## src/rtl/clock_cfg_pkg.sv

```systemverilog
// Shared constants for the clock configuration loader: opcodes, default
// geometry and the parser FSM state encoding.
// Build option: CLOCK_CFG_TIMEOUT_EN adds an idle timeout to the parser.
package clock_cfg_pkg;

    localparam int N_DIV_DEF   = 4;
    localparam int DIV_W_DEF   = 10;
    localparam int N_CLK_DEF   = 8;
    localparam int TIMEOUT_DEF = 255;

    // WR_DIV is 0x1i: upper nibble selects the opcode, lower bits pick the divider.
    localparam logic [3:0] OP_WR_DIV_NIB = 4'h1;
    localparam logic [7:0] OP_WR_JOINS   = 8'h20;
    localparam logic [7:0] OP_COMMIT     = 8'h30;
    localparam logic [7:0] OP_CLK_RST    = 8'h40;
    localparam logic [7:0] OP_CLR_ERR    = 8'h50;

    typedef enum logic [2:0] {
        ST_IDLE     = 3'd0,
        ST_DIV_LO   = 3'd1,
        ST_DIV_HI   = 3'd2,
        ST_JOINS    = 3'd3,
        ST_RST_MASK = 3'd4
    } state_t;

endpackage

```

## src/rtl/clock_cfg_shadow.sv

```systemverilog
// Double-buffered register bank: shadow divider limits and join mask take
// byte writes; a commit strobe copies every shadow to the active outputs in
// a single cycle and raises cfg_updated for that one cycle.
module clock_cfg_shadow
    import clock_cfg_pkg::*;
#(
    parameter int N_DIV = N_DIV_DEF,
    parameter int DIV_W = DIV_W_DEF,
    parameter int N_CLK = N_CLK_DEF,
    parameter int IDX_W = 2
) (
    input  logic                   clk,
    input  logic                   reset,
    input  logic [7:0]             wr_byte,
    input  logic [IDX_W-1:0]       div_idx,
    input  logic                   div_lo_we,
    input  logic                   div_hi_we,
    input  logic                   joins_we,
    input  logic                   commit,
    output logic [N_DIV*DIV_W-1:0] cfg_div_limits,
    output logic [N_CLK-1:0]       cfg_clk_joins,
    output logic                   cfg_updated
);

    logic [DIV_W-1:0] shadow_div [N_DIV];
    logic [N_CLK-1:0] shadow_joins;

    // Shadow writes: low byte, truncated high byte, join mask.
    always_ff @(posedge clk) begin
        if (reset) begin
            for (int i = 0; i < N_DIV; i++) shadow_div[i] <= '0;
            shadow_joins <= '0;
        end else begin
            if (div_lo_we) shadow_div[div_idx][7:0] <= wr_byte;
            if (div_hi_we) shadow_div[div_idx][DIV_W-1:8] <= wr_byte[DIV_W-9:0];
            if (joins_we)  shadow_joins <= wr_byte[N_CLK-1:0];
        end
    end

    // Commit: copy all shadows to the active outputs at once and pulse cfg_updated.
    always_ff @(posedge clk) begin
        if (reset) begin
            cfg_div_limits <= '0;
            cfg_clk_joins  <= '0;
            cfg_updated    <= 1'b0;
        end else begin
            cfg_updated <= commit;
            if (commit) begin
                for (int i = 0; i < N_DIV; i++) cfg_div_limits[i*DIV_W +: DIV_W] <= shadow_div[i];
                cfg_clk_joins <= shadow_joins;
            end
        end
    end

endmodule

```

## src/rtl/clock_cfg_loader.sv

```systemverilog
// Byte-stream command parser feeding clocks_module. Headers are decoded in
// IDLE; payload bytes go to the shadow bank; COMMIT publishes the whole
// configuration atomically. CLK_RST produces a one-cycle reset-mask pulse.
// Handshake: a byte transfers on a rising clk edge where in_valid and
// in_ready are both high; in_valid low simply holds the parser state.
// Build option: CLOCK_CFG_TIMEOUT_EN aborts a command stalled mid-payload.
module clock_cfg_loader
    import clock_cfg_pkg::*;
#(
    parameter int N_DIV   = N_DIV_DEF,
    parameter int DIV_W   = DIV_W_DEF,
    parameter int N_CLK   = N_CLK_DEF,
    parameter int TIMEOUT = TIMEOUT_DEF
) (
    input  logic                   clk,
    input  logic                   reset,
    input  logic [7:0]             in_data,
    input  logic                   in_valid,
    output logic                   in_ready,
    output logic [N_DIV*DIV_W-1:0] cfg_div_limits,
    output logic [N_CLK-1:0]       cfg_clk_joins,
    output logic                   en_clk_reset,
    output logic [N_CLK-1:0]       clk_reset,
    output logic                   cfg_updated,
    output logic                   err
);

    localparam int         IDX_W     = (N_DIV > 1) ? $clog2(N_DIV) : 1;
    localparam logic [4:0] N_DIV_L   = 5'(N_DIV);
    localparam logic [7:0] TIMEOUT_L = 8'(TIMEOUT);

    state_t           state_q, state_d;
    logic [IDX_W-1:0] div_idx_q;
    logic             hs;
    logic             idx_load, div_lo_we, div_hi_we, joins_we, commit;
    logic             rst_fire, err_set, err_clr;
    logic             timeout_hit;

    assign hs = in_valid & in_ready;

`ifdef CLOCK_CFG_TIMEOUT_EN
    logic [7:0] idle_cnt_q;

    // Count idle cycles inside a command; any handshake or return to IDLE restarts it.
    always_ff @(posedge clk) begin
        if (reset || hs || state_q == ST_IDLE || timeout_hit) idle_cnt_q <= '0;
        else                                                  idle_cnt_q <= idle_cnt_q + 8'd1;
    end

    assign timeout_hit = (state_q != ST_IDLE) && !hs && (idle_cnt_q == TIMEOUT_L);
`else
    logic unused_timeout;
    assign unused_timeout = ^TIMEOUT_L;
    assign timeout_hit    = 1'b0;
`endif

    // State, ready, divider index, pulse outputs and sticky error.
    always_ff @(posedge clk) begin
        if (reset) begin
            state_q      <= ST_IDLE;
            in_ready     <= 1'b0;
            div_idx_q    <= '0;
            en_clk_reset <= 1'b0;
            clk_reset    <= '0;
            err          <= 1'b0;
        end else begin
            state_q      <= state_d;
            in_ready     <= 1'b1;
            en_clk_reset <= rst_fire;
            clk_reset    <= rst_fire ? in_data[N_CLK-1:0] : '0;
            if (idx_load) div_idx_q <= in_data[IDX_W-1:0];
            // A fresh error in the same cycle as CLR_ERR keeps err set.
            if (err_set)      err <= 1'b1;
            else if (err_clr) err <= 1'b0;
        end
    end

    // Header decode and payload sequencing.
    always_comb begin
        state_d   = state_q;
        idx_load  = 1'b0;
        div_lo_we = 1'b0;
        div_hi_we = 1'b0;
        joins_we  = 1'b0;
        commit    = 1'b0;
        rst_fire  = 1'b0;
        err_set   = 1'b0;
        err_clr   = 1'b0;
        if (timeout_hit) begin
            state_d = ST_IDLE;
            err_set = 1'b1;
        end else if (hs) begin
            case (state_q)
                ST_IDLE: begin
                    if (in_data[7:4] == OP_WR_DIV_NIB && {1'b0, in_data[3:0]} < N_DIV_L) begin
                        idx_load = 1'b1;
                        state_d  = ST_DIV_LO;
                    end else if (in_data == OP_WR_JOINS) begin
                        state_d = ST_JOINS;
                    end else if (in_data == OP_COMMIT) begin
                        commit = 1'b1;
                    end else if (in_data == OP_CLK_RST) begin
                        state_d = ST_RST_MASK;
                    end else if (in_data == OP_CLR_ERR) begin
                        err_clr = 1'b1;
                    end else begin
                        err_set = 1'b1;
                    end
                end
                ST_DIV_LO: begin
                    div_lo_we = 1'b1;
                    state_d   = ST_DIV_HI;
                end
                ST_DIV_HI: begin
                    div_hi_we = 1'b1;
                    // Bits beyond the divider width are dropped but flagged.
                    err_set   = ((in_data >> (DIV_W - 8)) != 8'h00);
                    state_d   = ST_IDLE;
                end
                ST_JOINS: begin
                    joins_we = 1'b1;
                    state_d  = ST_IDLE;
                end
                ST_RST_MASK: begin
                    rst_fire = 1'b1;
                    state_d  = ST_IDLE;
                end
                default: state_d = ST_IDLE;
            endcase
        end
    end

    clock_cfg_shadow #(
        .N_DIV (N_DIV),
        .DIV_W (DIV_W),
        .N_CLK (N_CLK),
        .IDX_W (IDX_W)
    ) u_shadow (
        .clk            (clk),
        .reset          (reset),
        .wr_byte        (in_data),
        .div_idx        (idx_load ? in_data[IDX_W-1:0] : div_idx_q),
        .div_lo_we      (div_lo_we),
        .div_hi_we      (div_hi_we),
        .joins_we       (joins_we),
        .commit         (commit),
        .cfg_div_limits (cfg_div_limits),
        .cfg_clk_joins  (cfg_clk_joins),
        .cfg_updated    (cfg_updated)
    );

endmodule
```

## config.mk

```make
export PLATFORM = ihp-sg13g2
export DESIGN_NAME = clock_cfg_loader
export DESIGN_NICKNAME = d
export VERILOG_FILES = /design/src/rtl/clock_cfg_pkg.sv /design/src/rtl/clock_cfg_shadow.sv /design/src/rtl/clock_cfg_loader.sv
export SDC_FILE = /design/constraint.sdc
export NUM_CORES = 1
export LEC_CHECK = 0
export ABC_AREA = 1
export BUFFER_PORTS_ARGS = -buffer_cell sg13g2_buf_2
export CORE_AREA = 18 18 147 150
export DETAILED_ROUTE_END_ITERATION = 16
export DIE_AREA = 0 0 165 168
export PLACE_DENSITY_LB_ADDON = 0.15
export SLEW_MARGIN = 40
export SYNTH_ARGS = -nofsm -noshare
export SYNTH_HDL_FRONTEND = slang
export SYNTH_SLANG_ARGS = --single-unit
```

## constraint.sdc

```tcl
create_clock -name clk -period 1.3 [get_ports clk]
set_input_delay 0.195 -clock clk [delete_from_list [all_inputs] [get_ports clk]]
set_output_delay 0.195 -clock clk [all_outputs]
set_load 0.05 [all_outputs]
```

==> results list <==
* Area of the multi-input gates: 2890 um^2
- In this run the horizontal extent of the chip is 165 um.
* Slew at the pin with the worst max-slew slack: 220 ps
- Worst R2R End: u_shadow.shadow_div[1][2]
- Final setup skew: 9.59 ps
- After clock tree synthesis, the clock-pin slew on the worst setup and hold paths is 40 ps.
* Antenna cell count: 0
- Buffers placed on the I/O ports in this run total 70.
- Top FF cell, synth: sg13g2_dfrbpq_1
- Initial cell density of the core: 54.5%
* Level count of the clock H-tree: 5
- The startpoint identified for the worst register-to-register timing path is in_ready.
- Number of instances in the placed design: 774
- RePlAce Congestion: 0.474
- Row generation in the floorplan step produced 34 rows.
- Final period demand of the worst path: 1260 ps
- TritonCTS built the clock tree.
* Maximum resistive drop on vdd: 0.0141 V
- Sequential element share of the synthesized area: 61.5%
- Area inside the core boundary: 16500 um^2
- The max-fanout violation count is 1.
- Max Buffers Root-to-Sink: 3
- First-pass GRT wire length: 28000 um
* Drt total wl: 17400 um
- In this run the worst path has a maximum fanout of 8.
- Number of nets in the layout: 849
* Number of library cell types mapped by synthesis: 22
* Vertical die dimension: 168 um
- The via count of the first global-routing pass came to 4589.
* Setup-failing EPs final: 0
- The tool flagged a number of max-cap violations equal to 0.
* Number of synthesized register bits: 113
- Setup repair after global routing could not meet its margin everywhere.
* Classification of the worst-slack hold path: input port to flip-flop
- Setup crit end kind: flip-flop
* Insertion delay to the later sink of the worst-skew pair: 430 ps
- Global route total overflow: 0
- In the post-synthesis netlist, the biggest area contributors are sg13g2_dfrbpq_1, sg13g2_nand3_1, sg13g2_nand2_1.
- Hold EP: u_shadow.shadow_joins[5]
- Cells with a size suffix above 1 make up 24.3% of the layout.
- Once detail routing completed, the nets flagged for antenna violations numbered 0.
* Achievable Freq: 793 MHz
* Most repeated cell in the gate-level netlist after synthesis: sg13g2_dfrbpq_1
* Summed instance area of the synthesized netlist: 9000 um^2
- Total number of vias: 4342
- For this block, wires on Metal2 add up to 9530 um.
- The final count of hold timing violations is 0.
* Max-slew violation total from the final report: 0
- Fill cells in the final layout number 763.
- The flow inserted 0 tap cells.
* Sort of element at the start of the critical path: flip-flop
* Arrival @ worst endpoint: 1560 ps
- Yosys warnings: 1
- Counting every sink on the clock net gives 113.
- In this run the count of I/O pins placed on the die edge is 71.
- Once layout is complete, the utilization of the core stands at 74.2%.
- Fraction of the cycle the final worst path needs: 97.0%
- Total length of routed Metal4 wires: 488 um
- For the worst setup path, the data required time is 1600 ps.
- Wirelength per Cell: 20.5 um
* Power density over the cells: 642 nW/um^2
- The worst register-to-register path has a setup slack of 40 ps.
- Clock root cell: sg13g2_buf_4
- Detailed routing placed a total of 7390 um of wire on Metal3.
* Pwr Total: 7.88 mW
- In this run, the number of DRC markers left after iteration 0 of detailed routing was 242.
- The synthesized design spends more area on one cell type than any other, namely sg13g2_dfrbpq_1.
* Startpoint of the most critical setup path: in_ready
- The highest metal layer carrying signal wires in the routed design is Metal4.
- Synthesis produced a netlist whose cell count is 542.
* Startpoint-to-endpoint class of the critical path: flip-flop to flip-flop
- Of the post-synthesis cell area, the dominant cell type holds 61.5%.
- Result of the run: complete, but fails checks
* Sequential cell area in the final layout: 5540 um^2
- Cell Count, Final, Fillers Out: 851
- Clock buffers created by TritonCTS: 49
- In the routed layout, each cell is associated on average with a via count of 5.10.
- Maximum number of pins on one net before global-route repair: 17
- The final reports fail on fanout limit.
- Min-delay src: in_data[5]
* Cell types with the highest counts after synthesis: sg13g2_dfrbpq_1, sg13g2_nand2_1, sg13g2_nand3_1
- Each instance of the synthesized netlist takes up on average 16.6 um^2.
- The first TritonRoute pass finished after 4 iterations.
- In this run the static leakage power is 341 nW.
* Placed wire-length estimate after detailed placement: 12900 um
- All-layer global routing usage: 8.70%
* Cells on worst reg2reg path: 10
* DRC viols: 0
- Rel. slew slack: 91.2%
* Layout overhead on the synthesized area: 36.3%
- Antenna violations before repair: 0
- The worst hold path was traced through 3 stages.
- Die Area: 27700 um^2
==> cells in the final DEF (no fill, tap or decap) <==
master / count
sg13g2_dfrbpq_2: 3
sg13g2_dlygate4sd3_1: 3
sg13g2_inv_4: 1
sg13g2_o21ai_1: 59
sg13g2_buf_4: 40
sg13g2_nand4_1: 2
sg13g2_buf_2: 84
sg13g2_dlygate4sd2_1: 1
sg13g2_nor2_1: 22
sg13g2_nand2_2: 29
sg13g2_inv_1: 87
sg13g2_a22oi_1: 2
sg13g2_tiehi: 113
sg13g2_nand3_1: 75
sg13g2_a21oi_1: 57
sg13g2_a221oi_1: 1
sg13g2_buf_8: 30
sg13g2_nor4_1: 1
sg13g2_nor2b_2: 5
sg13g2_nor2_2: 11
sg13g2_nand2_1: 53
sg13g2_nor3_2: 1
sg13g2_dfrbpq_1: 110
sg13g2_nor2b_1: 1
sg13g2_inv_2: 3
sg13g2_buf_1: 55
sg13g2_nor3_1: 2
==> worst max-delay path, stage by stage, from the launching register on <==
cell and delay (ps):
sg13g2_dfrbpq_2 190, sg13g2_nand2_2 70, sg13g2_nor2_2 90, sg13g2_nand3_1 140, sg13g2_nand2_2 90, sg13g2_nor2b_2 150, sg13g2_buf_1 90, sg13g2_nand3_1 110
sg13g2_buf_8 120, sg13g2_nand3_1 40, sg13g2_nand2_1 50
==> metal layers <==
layer,GRT usage [%],up-vias
Metal3,13.6,88
Metal5,0,-
Metal1,-,2352
Metal2,22.0,1902
Metal4,0,0
==> state kept, by name, indices dropped and copies added, names as in the netlist, 2 cells and up <==
name and flops:
cfg_div_limits 40, state_q 3, u_shadow.shadow_div 40, div_idx_q 2, clk_reset 8, u_shadow.cfg_clk_joins 8
u_shadow.shadow_joins 8
==> worst max path at each step <==
stage                                            to  slack (ps)  cells past startpoint
final                     u_shadow.shadow_div[1][2]          40                     10
after global routing      u_shadow.shadow_div[1][6]         -90                     10
after CTS                        cfg_div_limits[29]           2                      9
after detailed placement          cfg_div_limits[5]         -50                      9
after global placement           cfg_div_limits[26]         -10                      9
after floorplan           u_shadow.shadow_div[1][0]          30                      9
==> cell families after synthesis <==
group           count (synthesis)  synth area share (%)
simple gates                  202                  18.8
buf+inv                       107                  7.52
compound gates                119                  12.1
other cells                     1                0.0806
flops                         113                  61.5
==> final cells by class <==
type / instances / share of cell area [%]
Tie cell: 113 / 6.68
Timing Repair Buffer: 164 / 13.5
Inverter: 76 / 3.46
Sequential cell: 113 / 45.2
Clock inverter: 15 / 0.665
Multi-Input combinational cell: 321 / 23.5
Clock buffer: 49 / 6.98
==> power breakdown <==
part	total, mW	switching, mW	internal (mW)
Clock	2.95	1.10	1.86
Combinational	0.218	0.153	0.0656
Sequential	4.71	0.00232	4.71
==> what timing repair did <==
action,CTS,global route
pin swaps,2,24
hold buffers,3,1
setup buffers,1,11
hold endpoints to repair,3,1
gates resized for setup,2,39
setup endpoints to repair,5,85
==> metrics by stage <==
step | instance area (um^2) | TNS (ps) | worst slack, ps | hold WS, ps
final | 12300 | 0 | 39.5 | 47.9
after global placement | 11100 | -70.2 | -10.1 | 275
after CTS | 12100 | 0 | 2.06 | 14.9
after floorplan | 9820 | 0 | 31.1 | 268
after detailed placement | 11100 | -742 | -53.5 | 278
after global routing | 12300 | -1430 | -88.3 | 24.2
No activity file was read; power rests on OpenSTA's default activity.
